<file path="src/rtl/r2sdf_bf_if.sv">
// Streaming sample bus for the R2SDF butterfly stage: input samples with frame sync, output sums/differences.
// Output width is WIDTH+1, or WIDTH when R2SDF_SCALE_EN is defined.
interface r2sdf_bf_if #(
  parameter int WIDTH = 16
);
`ifdef R2SDF_SCALE_EN
  localparam int OW = WIDTH;
`else
  localparam int OW = WIDTH + 1;
`endif

  logic                    valid_i;
  logic                    sync_i;
  logic signed [WIDTH-1:0] data_in_r;
  logic signed [WIDTH-1:0] data_in_i;
  logic                    valid_o;
  logic signed [OW-1:0]    data_out_r;
  logic signed [OW-1:0]    data_out_i;

  modport master (
    output valid_i, sync_i, data_in_r, data_in_i,
    input  valid_o, data_out_r, data_out_i
  );

  modport slave (
    input  valid_i, sync_i, data_in_r, data_in_i,
    output valid_o, data_out_r, data_out_i
  );
endinterface

</file>
<file path="src/rtl/r2sdf_bf_stage.sv">
// Radix-2 single-path delay-feedback butterfly stage; one complex sample per accepted cycle.
// Define R2SDF_SCALE_EN to round-halve and saturate the output to WIDTH bits.
module r2sdf_bf_stage #(
  parameter int WIDTH = 16,
  parameter int DELAY = 16
) (
  input logic       clk,
  input logic       rst_n,
  r2sdf_bf_if.slave bus
);
  localparam int EW = WIDTH + 1;
  localparam int CW = $clog2(2 * DELAY);
`ifdef R2SDF_SCALE_EN
  localparam int OW = WIDTH;
  localparam logic signed [EW:0] SAT_MAX = {3'b000, {(WIDTH-1){1'b1}}};
  localparam logic signed [EW:0] SAT_MIN = {3'b111, {(WIDTH-1){1'b0}}};
`else
  localparam int OW = WIDTH + 1;
`endif

  logic [CW-1:0]          cnt;
  logic                   primed;
  logic signed [EW-1:0]   dly_r [DELAY];
  logic signed [EW-1:0]   dly_i [DELAY];

  logic signed [EW-1:0]   x_r_p0, x_i_p0;
  logic signed [EW-1:0]   d_r_p0, d_i_p0;
  logic signed [EW-1:0]   sum_r_p0, sum_i_p0;
  logic signed [EW-1:0]   dif_r_p0, dif_i_p0;
  logic signed [EW-1:0]   push_r_p0, push_i_p0;
  logic signed [EW-1:0]   res_r_p0, res_i_p0;
  logic                   bfly_p0;

  logic                   vld_p1;
  logic signed [OW-1:0]   out_r_p1, out_i_p1;

  function automatic logic signed [OW-1:0] fmt(input logic signed [EW-1:0] v);
`ifdef R2SDF_SCALE_EN
    logic signed [EW:0] t;
    t = $signed({v[EW-1], v}) + $signed((EW+1)'(1));
    t = t >>> 1;
    if (t > SAT_MAX)      return SAT_MAX[OW-1:0];
    else if (t < SAT_MIN) return SAT_MIN[OW-1:0];
    else                  return t[OW-1:0];
`else
    return v;
`endif
  endfunction

  // Stage p0: butterfly against the oldest delay-line entry
  assign x_r_p0  = {bus.data_in_r[WIDTH-1], bus.data_in_r};
  assign x_i_p0  = {bus.data_in_i[WIDTH-1], bus.data_in_i};
  assign d_r_p0  = dly_r[DELAY-1];
  assign d_i_p0  = dly_i[DELAY-1];
  // A sync sample is always treated as index 0, i.e. a fill sample
  assign bfly_p0 = cnt[CW-1] & ~bus.sync_i;

  always_comb begin
    sum_r_p0  = d_r_p0 + x_r_p0;
    sum_i_p0  = d_i_p0 + x_i_p0;
    dif_r_p0  = d_r_p0 - x_r_p0;
    dif_i_p0  = d_i_p0 - x_i_p0;
    push_r_p0 = bfly_p0 ? dif_r_p0 : x_r_p0;
    push_i_p0 = bfly_p0 ? dif_i_p0 : x_i_p0;
    res_r_p0  = bfly_p0 ? sum_r_p0 : d_r_p0;
    res_i_p0  = bfly_p0 ? sum_i_p0 : d_i_p0;
  end

  always_ff @(posedge clk or negedge rst_n) begin
    if (!rst_n) begin
      cnt    <= '0;
      primed <= 1'b0;
      vld_p1 <= 1'b0;
    end else if (!bus.valid_i) begin
      vld_p1 <= 1'b0;
    end else if (bus.sync_i) begin
      cnt    <= CW'(1);
      primed <= 1'b0;
      vld_p1 <= 1'b0;
    end else begin
      cnt    <= cnt + CW'(1);
      vld_p1 <= cnt[CW-1] ? 1'b1 : primed;
      if (&cnt)
        primed <= 1'b1;
    end
  end

  // Stage p1: delay-line shift and registered output
  always_ff @(posedge clk or negedge rst_n) begin
    if (!rst_n) begin
      for (int k = 0; k < DELAY; k++) begin
        dly_r[k] <= '0;
        dly_i[k] <= '0;
      end
      out_r_p1 <= '0;
      out_i_p1 <= '0;
    end else if (bus.valid_i) begin
      dly_r[0] <= push_r_p0;
      dly_i[0] <= push_i_p0;
      for (int k = 1; k < DELAY; k++) begin
        dly_r[k] <= dly_r[k-1];
        dly_i[k] <= dly_i[k-1];
      end
      out_r_p1 <= fmt(res_r_p0);
      out_i_p1 <= fmt(res_i_p0);
    end
  end

  assign bus.valid_o    = vld_p1;
  assign bus.data_out_r = out_r_p1;
  assign bus.data_out_i = out_i_p1;
endmodule
</file>
<file path="src/flat_wrapper.sv">
// flat-port wrapper written by rule: the top's interface ports become plain ports
module r2sdf_bf_stage_flat 
#(
  parameter int WIDTH = 16,
  parameter int DELAY = 16
)
  (clk, rst_n, bus_valid_i, bus_sync_i, bus_data_in_r, bus_data_in_i, bus_valid_o, bus_data_out_r, bus_data_out_i);
  r2sdf_bf_if #(.WIDTH(WIDTH)) bus_i ();
  input logic clk;
  input logic rst_n;
  input wire logic [$bits(bus_i.valid_i)-1:0] bus_valid_i;
  input wire logic [$bits(bus_i.sync_i)-1:0] bus_sync_i;
  input wire logic [$bits(bus_i.data_in_r)-1:0] bus_data_in_r;
  input wire logic [$bits(bus_i.data_in_i)-1:0] bus_data_in_i;
  output wire logic [$bits(bus_i.valid_o)-1:0] bus_valid_o;
  output wire logic [$bits(bus_i.data_out_r)-1:0] bus_data_out_r;
  output wire logic [$bits(bus_i.data_out_i)-1:0] bus_data_out_i;
  assign bus_i.valid_i = bus_valid_i;
  assign bus_i.sync_i = bus_sync_i;
  assign bus_i.data_in_r = bus_data_in_r;
  assign bus_i.data_in_i = bus_data_in_i;
  assign bus_valid_o = bus_i.valid_o;
  assign bus_data_out_r = bus_i.data_out_r;
  assign bus_data_out_i = bus_i.data_out_i;
  r2sdf_bf_stage #(.WIDTH(WIDTH), .DELAY(DELAY)) u_core (.clk(clk), .rst_n(rst_n), .bus(bus_i));
endmodule
</file>
<file path="config.mk">
export PLATFORM = asap7
export DESIGN_NAME = r2sdf_bf_stage_flat
export DESIGN_NICKNAME = d
export VERILOG_FILES = /design/src/rtl/r2sdf_bf_if.sv /design/src/rtl/r2sdf_bf_stage.sv /design/src/flat_wrapper.sv
export SDC_FILE = /design/constraint.sdc
export NUM_CORES = 1
export LEC_CHECK = 0
export BUFFER_PORTS_ARGS = -buffer_cell BUFx2_ASAP7_75t_R
export CAP_MARGIN = 20
export CORE_ASPECT_RATIO = 1.75
export CORE_UTILIZATION = 35
export CORNER = TC
export CTS_CLUSTER_SIZE = 40
export DETAILED_ROUTE_END_ITERATION = 10
export GPL_TIMING_DRIVEN = 0
export MAX_ROUTING_LAYER = M5
export REMOVE_ABC_BUFFERS = 1
export SYNTH_ARGS = -nofsm -noshare
export SYNTH_HDL_FRONTEND = slang
export SYNTH_SLANG_ARGS = --single-unit
</file>
<file path="constraint.sdc">
# times in ps, capacitances in fF
create_clock -name clk -period 410 [get_ports clk]
set_input_delay 20.5 -clock clk [delete_from_list [all_inputs] [get_ports clk]]
set_output_delay 20.5 -clock clk [all_outputs]
set_load 1 [all_outputs]
</file>
==> results of run 1 <==
==> routing by layer <==
layer	global-route usage, %	vias to the layer above	part of all wire [%]
M7	-	-	0
M6	-	0	0
M5	1.22	0	2.2
M4	0.854	91	4.2
M3	13.5	548	53
M2	14.5	14390	40
M1	-	9085	-
==> kinds of logic after synthesis <==
| family | after synthesis | share of synthesized area [%] |
|---|---|---|
| AND/OR/NAND/NOR | 804 | 17.0 |
| flip-flops | 585 | 52.8 |
| AO/OA/AOI/OAI | 741 | 20.6 |
| XOR/XNOR | 93 | 3.59 |
| buffers and inverters | 290 | 4.48 |
| adder cells (fa/ha/maj) | 48 | 1.57 |
| other | 1 | 0.0104 |
==> final cells by class <==
type / count / area [um^2]
multi-input cells: 1686 / 180
fillers: 5704 / 708
flip-flops and latches: 585 / 222
clock inverters: 5 / 0.452
inverters: 109 / 5.10
tie cells: 585 / 25.6
repair buffers: 193 / 24.9
well taps: 423 / 12.3
clock buffers: 44 / 14.5
==> per-stage QoR <==
step | instance area (um^2) | TNS, ps | power [mW] | util (%) | setup WS, ps
finish | 484 | -20.3 | 4.53 | 40.6 | -13.8
floorplan | 432 | -1001340 | 3.04 | - | -2290
global route | 484 | 0 | 4.69 | 40.6 | 0.739
global placement | 449 | -4594310 | 3.32 | 37.7 | -7925
CTS | 483 | 0 | 4.58 | 40.5 | 5.48
detailed placement | 462 | -8039 | 3.21 | 38.7 | -94.7
==> registers in the layout, indices dropped and copies added, names as in the netlist <==
register / cells
u_core.bus.data_out_i: 17
u_core.bus.data_out_r: 17
u_core.bus.valid_o: 1
u_core.cnt: 5
u_core.d_i_p0: 17
u_core.d_r_p0: 17
u_core.dly_i: 255
u_core.dly_r: 255
u_core.primed: 1
==> power breakdown <==
part	internal [mW]	switching [mW]
clock	0.787	0.566
combinational	0.530	0.500
sequential	1.93	0.225
==> path summary, 6_finish.rpt <==
check                             startpoint                   endpoint  slack (ps)  depth (start not counted)
setup / recovery                 bus_valid_i  u_core.bus.data_out_i[11]         -14                         10
hold / removal              bus_data_in_i[3]          u_core.dly_i[258]           8                          5
setup reg to reg            u_core.d_i_p0[0]          u_core.dly_i[269]          14                         10
hold reg to reg            u_core.dly_i[201]          u_core.dly_i[201]          55                          1
max in group asynchronous              rst_n          u_core.dly_r[171]          50                          7
min in group asynchronous              rst_n          u_core.dly_i[185]          17                          4
==> worst max-delay path: cells and delay by family <==
kind | cells | cell delay, ps
simple gates | 2 | 63
buf+inv | 7 | 250
compound gates | 1 | 19
==> what timing repair did <==
| item | 4_1_cts | 5_1_grt |
|---|---|---|
| endpoints found under the setup margin | 0 | 120 |
| endpoints found under the hold margin | 215 | 0 |
| setup buffers | 0 | 2 |
| gates resized for setup | 0 | 9 |
| hold buffers | 88 | 0 |
==> cells in the mapped netlist (12+ instances only) <==
cell         number  area, um^2
NOR2x1           28        2.45
MAJx2            44        5.77
AO21x1           50        4.37
XOR2x2           13        2.08
DFFASRHQNx1     585         222
OR3x1            31        2.71
AND3x1           36        3.15
NAND2x1          99        8.66
OA211x2          33        3.85
INVx1           109        4.77
AND2x2          531        46.5
XNOR2x1          12        2.10
OA21x2           78        7.96
BUFx2           156        11.4
XNOR2x2          68        10.9
OR4x1            15        1.53
BUFx3            14        1.22
AOI21x1         507        59.1
OAI21x1          17        1.98
OR2x2            40        3.50
AO22x1           14        1.84
==> summary.md, run 1 <==
| Metric | Value |
|---|---|
| Final hold vios | `0` |
| Critical path's largest stage delay | `68 ps` |
| # setup viols final | `3` |
| WL M3 | `3670 um` |
| Endpoint type of the worst setup path | `register` |
| Highest-count cells in the layout ignoring fill and taps | `585 x DFFASRHQNx1, 585 x TIEHIx1, 531 x AND2x2, 507 x AOI21x1, 161 x BUFx2` |
| GRT Util Overall | `8.09%` |
| # IOs | `71` |
| Die extent in x | `28.2 um` |
| Placer Congestion | `0.598` |
| WS Path Type | `input pin to register` |
| DRC | `0` |
| Initial Utilization | `35.2%` |
| Num rows | `169` |
| CP dominant cell by count | `BUFx24` |
| Synth cell types | `46` |
| Core footprint | `0.00119 mm^2` |
| Initial DRC Count | `729` |
| Sequential share of the synthesized area | `52.8%` |
| Die area | `0.00135 mm^2` |
| WL M2 | `2800 um` |
| Worst Tran Pin Value | `247 ps` |
| M4 wire length | `292 um` |
| Hold slack | `8.20 ps` |
| P per Cell Area | `9370 mW/mm^2` |
| Peak VDD IR | `4260 uV` |
| Max-slew violations | `0` |
| Final nets | `3228` |
| Max FO, Critical Path | `125` |
| CTS H-tree depth | `1` |
| Post-synth top flop | `DFFASRHQNx1` |
| Clock skew | `12.4 ps` |
| FF+latch count, synth | `585` |
| Hold crit path type | `input pin to register` |
| # port buffers | `70` |
| Slowest CP cell | `BUFx24` |
| Share of layout cells above drive strength 1 | `33.4%` |
| Placed cells | `3490` |
| CTS clk-pin slew, worst paths | `17 ps` |
| Post-DRT Antenna Nets | `0` |
| Worst path required time | `476 ps` |
| Startpoint types | `input pin` |
| Final period utilization | `103%` |
| DR pass1 iterations | `4` |
| Maximum clock frequency | `2360 MHz` |
| Syn Inst Count | `2562` |
| Ys Warns | `1` |
| Post-Syn Area per Cell | `0.164 um^2` |
| Crit path time final | `424 ps` |
| Arrival @ worst endpoint | `490 ps` |
| TritonCTS clock tree | `built` |
| Final Non-Filler Cells | `3630` |
| Later-pin clock latency in the skew report | `90 ps` |
| Status | `finished, violations left` |
| Total detailed-routing wirelength | `6920 um` |
| Post-Syn Area | `420 um^2` |
| Layout area overhead | `15.2%` |
| Setup ws final | `-13.8 ps` |
| First-pass GRT wire length | `11500 um` |
| Worst slew margin | `22.9%` |
| Longest Clk Path Bufs | `3` |
| TritonCTS buffer count | `28` |
| RSZ-0062 raised after global routing | `no` |
| Max cap viols | `0` |
| Remaining global-route overflow | `0` |
| Die Ht | `47.8 um` |
| Hpwl dp | `4580 um` |
| Average wire per standard cell | `1.91 um` |
| Vias | `24114` |
| P_leak | `361 nW` |
| Cells along the critical path | `BUFx2 -> BUFx8 -> BUFx24 -> BUFx24 -> BUFx24 -> BUFx24 -> AND3x1 -> INVx1 -> AO21x1 -> AND3x1` |
| Largest net degree at the start of global routing | `126` |
| Clk root buf | `BUFx16f` |
| Failing checks | `negative setup slack` |
| Ys async rst share | `100%` |
| Ant diodes | `0` |
| Via/cell ratio | `6.64` |
| Number of global-route vias before repair | `23344` |
| Clk sinks | `585` |
Note: power is estimated with default switching activity, not from simulation.
==> run 2: changes to the inputs <==
--- a/config.mk
+++ b/config.mk
@@ -10,11 +10,13 @@
 export CORE_ASPECT_RATIO = 1.75
 export CORE_UTILIZATION = 35
 export CORNER = TC
+export CTS_CLUSTER_DIAMETER = 30
 export CTS_CLUSTER_SIZE = 40
 export DETAILED_ROUTE_END_ITERATION = 10
 export GPL_TIMING_DRIVEN = 0
 export MAX_ROUTING_LAYER = M5
 export REMOVE_ABC_BUFFERS = 1
+export SETUP_SLACK_MARGIN = 10.0
 export SYNTH_ARGS = -nofsm -noshare
 export SYNTH_HDL_FRONTEND = slang
 export SYNTH_SLANG_ARGS = --single-unit
==> summary.md, run 2 (same netlist as run 1, synthesis figures left out) <==
| Metric | Value |
|---|---|
| Final period utilization | `105% (was 103%)` |
| CP dominant cell by count | `BUFx24 (unchanged)` |
| Core footprint | `0.00119 mm^2 (unchanged)` |
| Clk root buf | `BUFx16f (unchanged)` |
| Setup ws final | `-21.9 ps (was -13.8 ps)` |
| Slowest CP cell | `BUFx24 (unchanged)` |
| Comb pwr share | `24.9% (was 22.7%)` |
| Clock power frac | `23.3% (was 29.8%)` |
| # setup viols final | `6 (was 3)` |
| Die area | `0.00135 mm^2 (unchanged)` |
| WS Path Type | `input pin to register (unchanged)` |
| Total power | `4.13 mW (was 4.53 mW)` |
| Placer Congestion | `0.598 (unchanged)` |
| Max-slew violations | `0 (unchanged)` |
| Worst slew margin | `23.7% (was 22.9%)` |
| Crit path time final | `432 ps (was 424 ps)` |
| Finished Core Util | `39.9% (was 40.6%)` |
| RSZ-0062 raised after global routing | `yes (was no)` |
| GRT Util Overall | `7.96% (was 8.09%)` |
| Critical path's largest stage delay | `66 ps (was 68 ps)` |
| Post-DRT Antenna Nets | `0 (unchanged)` |
| Status | `finished, violations left (unchanged)` |
| Switch share | `29.9% (was 28.5%)` |
| Clk sinks | `585 (unchanged)` |
| Seq pwr share | `51.8% (was 47.4%)` |
| Layout area overhead | `13.2% (was 15.2%)` |
| Buf+Inv Stages, Crit Path | `7 (unchanged)` |
| Ant diodes | `0 (unchanged)` |
| Die Ht | `47.8 um (unchanged)` |
| Hold crit path type | `input pin to register (unchanged)` |
| Arrival @ worst endpoint | `493 ps (was 490 ps)` |
| First-pass GRT wire length | `11400 um (was 11500 um)` |
| Hpwl dp | `4580 um (unchanged)` |
| Failing checks | `negative setup slack (unchanged)` |
| Initial DRC Count | `719 (was 729)` |
| Num rows | `169 (unchanged)` |
| CTS clk-pin slew, worst paths | `34 ps (was 17 ps)` |
| Number of global-route vias before repair | `23051 (was 23344)` |
| Peak VDD IR | `4410 uV (was 4260 uV)` |
| Die extent in x | `28.2 um (unchanged)` |
| Remaining global-route overflow | `0 (unchanged)` |
| Clock skew | `10.6 ps (was 12.4 ps)` |
| Via/cell ratio | `6.70 (was 6.64)` |
| Maximum clock frequency | `2320 MHz (was 2360 MHz)` |
| Final hold vios | `0 (unchanged)` |
| Cells along the critical path | `BUFx2 -> BUFx8 -> BUFx24 -> BUFx24 -> BUFx24 -> BUFx24 -> AND3x1 -> INVx1 -> AO21x1 -> AND3x1 (unchanged)` |
| # port buffers | `70 (unchanged)` |
| Startpoint types | `input pin (unchanged)` |
| DR pass1 iterations | `4 (unchanged)` |
| Max FO, Critical Path | `125 (unchanged)` |
| Endpoint type of the worst setup path | `register (unchanged)` |
| TritonCTS clock tree | `built (unchanged)` |
| Biggest registers after layout | `u_core.dly_i: 255 flops, u_core.dly_r: 255 flops (unchanged)` |
| Vias | `23922 (was 24114)` |
| P per Cell Area | `8680 mW/mm^2 (was 9370 mW/mm^2)` |
| Longest Clk Path Bufs | `3 (unchanged)` |
| Initial Utilization | `35.2% (unchanged)` |
| CTS H-tree depth | `1 (unchanged)` |
| Highest-count cells in the layout ignoring fill and taps | `585 x DFFASRHQNx1, 585 x TIEHIx1, 531 x AND2x2, 507 x AOI21x1, 114 x BUFx2 (was 585 x DFFASRHQNx1, 585 x TIEHIx1, 531 x AND2x2, 507 x AOI21x1, 161 x BUFx2)` |
| Later-pin clock latency in the skew report | `83 ps (was 90 ps)` |
| Setup TNS | `-55.0 ps (was -20.3 ps)` |
| Worst path required time | `471 ps (was 476 ps)` |
| Largest net degree at the start of global routing | `126 (unchanged)` |
| Max cap viols | `0 (unchanged)` |
| Worst Tran Pin Value | `244 ps (was 247 ps)` |
| TritonCTS buffer count | `18 (was 28)` |
| Share of layout cells above drive strength 1 | `32.2% (was 33.4%)` |
| Hold slack | `5.43 ps (was 8.20 ps)` |
| Final nets | `3186 (was 3228)` |
| P_leak | `349 nW (was 361 nW)` |
| Largest delay share family, worst path | `buffers and inverters (unchanged)` |
| DRC | `0 (unchanged)` |
| P_int | `2.89 mW (was 3.24 mW)` |
| Total detailed-routing wirelength | `6840 um (was 6920 um)` |
| Psw | `1.24 mW (was 1.29 mW)` |
| # IOs | `71 (unchanged)` |
| Average wire per standard cell | `1.92 um (was 1.91 um)` |
## run 2: cell count changes in the layout (fill, tap and decap cells not counted), moves of 2 or more
cell,delta
BUFx2,-47
BUFx24,-10
BUFx3,+8
BUFx8,-8
INVx3,-3
AO21x1,-2
AO21x2,+2
BUFx10,-2
## run 2: worst paths after layout
kind,start,cells past startpoint,slack [ps],endpoint
worst max register to register,u_core.d_i_p0[0],10,16,u_core.dly_i[269]
max in group asynchronous,rst_n,6,70,u_core.dly_r[20]
worst min register to register,u_core.dly_r[185],1,55,u_core.dly_r[185]
worst max-delay path,bus_valid_i,10,-22,u_core.bus.data_out_i[11]
worst min-delay path,bus_data_in_i[4],4,5,u_core.dly_i[259]
min in group asynchronous,rst_n,3,10,u_core.dly_i[185]
## run 2: layout make-up
cell class                      count  area [um^2]
Timing Repair Buffer              161         23.0
Multi-Input combinational cell   1686          180
Fill cell                        5697          717
Inverter                          109         4.93
Clock inverter                      1        0.379
Tap cell                          423         12.3
Tie cell                          585         25.6
Sequential cell                   585          222
Clock buffer                       19         7.96
## run 2: repair_timing
action / in CTS / in global routing
pin swaps: 0 / 1
endpoints found under the setup margin: 5 / 136
gates resized for setup: 1 / 12
hold buffers: 46 / 0
setup buffers: 5 / 6
gates cloned: 0 / 2
endpoints found under the hold margin: 198 / 0
## run 2: per-layer routing
metal	wire (um)	vias up	track usage (%)	share of wire (%)
M1	-	8983	-	-
M2	2790	14369	14.4	41
M3	3640	506	13.4	53
M4	266	64	0.769	3.9
M5	140	0	1.09	2.0
M6	0	0	-	0
M7	0	-	-	0
## run 2: tightest hold or removal path, stage by stage
cell,delay (ps)
BUFx2,23
INVx1,15
XNOR2x2,27
OA21x2,23
## run 2: metrics by stage
step                      cell area [um^2]  cells  setup WS, ps
after floorplan                        432   2965         -2290
after global placement                 449   3458         -7925
after detailed placement               462   3490         -94.7
after CTS                              474   3561          12.7
after global routing                   476   3569          6.73
final                                  476   3569         -21.9
## run 2: power by group through the flow
stage                     Clock (mW)  Combinational (mW)  Sequential (mW)
after floorplan                    0               0.857             2.18
after CTS                      0.989                1.03             2.15
after detailed placement           0                1.01             2.19
after global placement             0                1.06             2.26
final                          0.961                1.03             2.14
after global routing            1.02                1.09             2.16
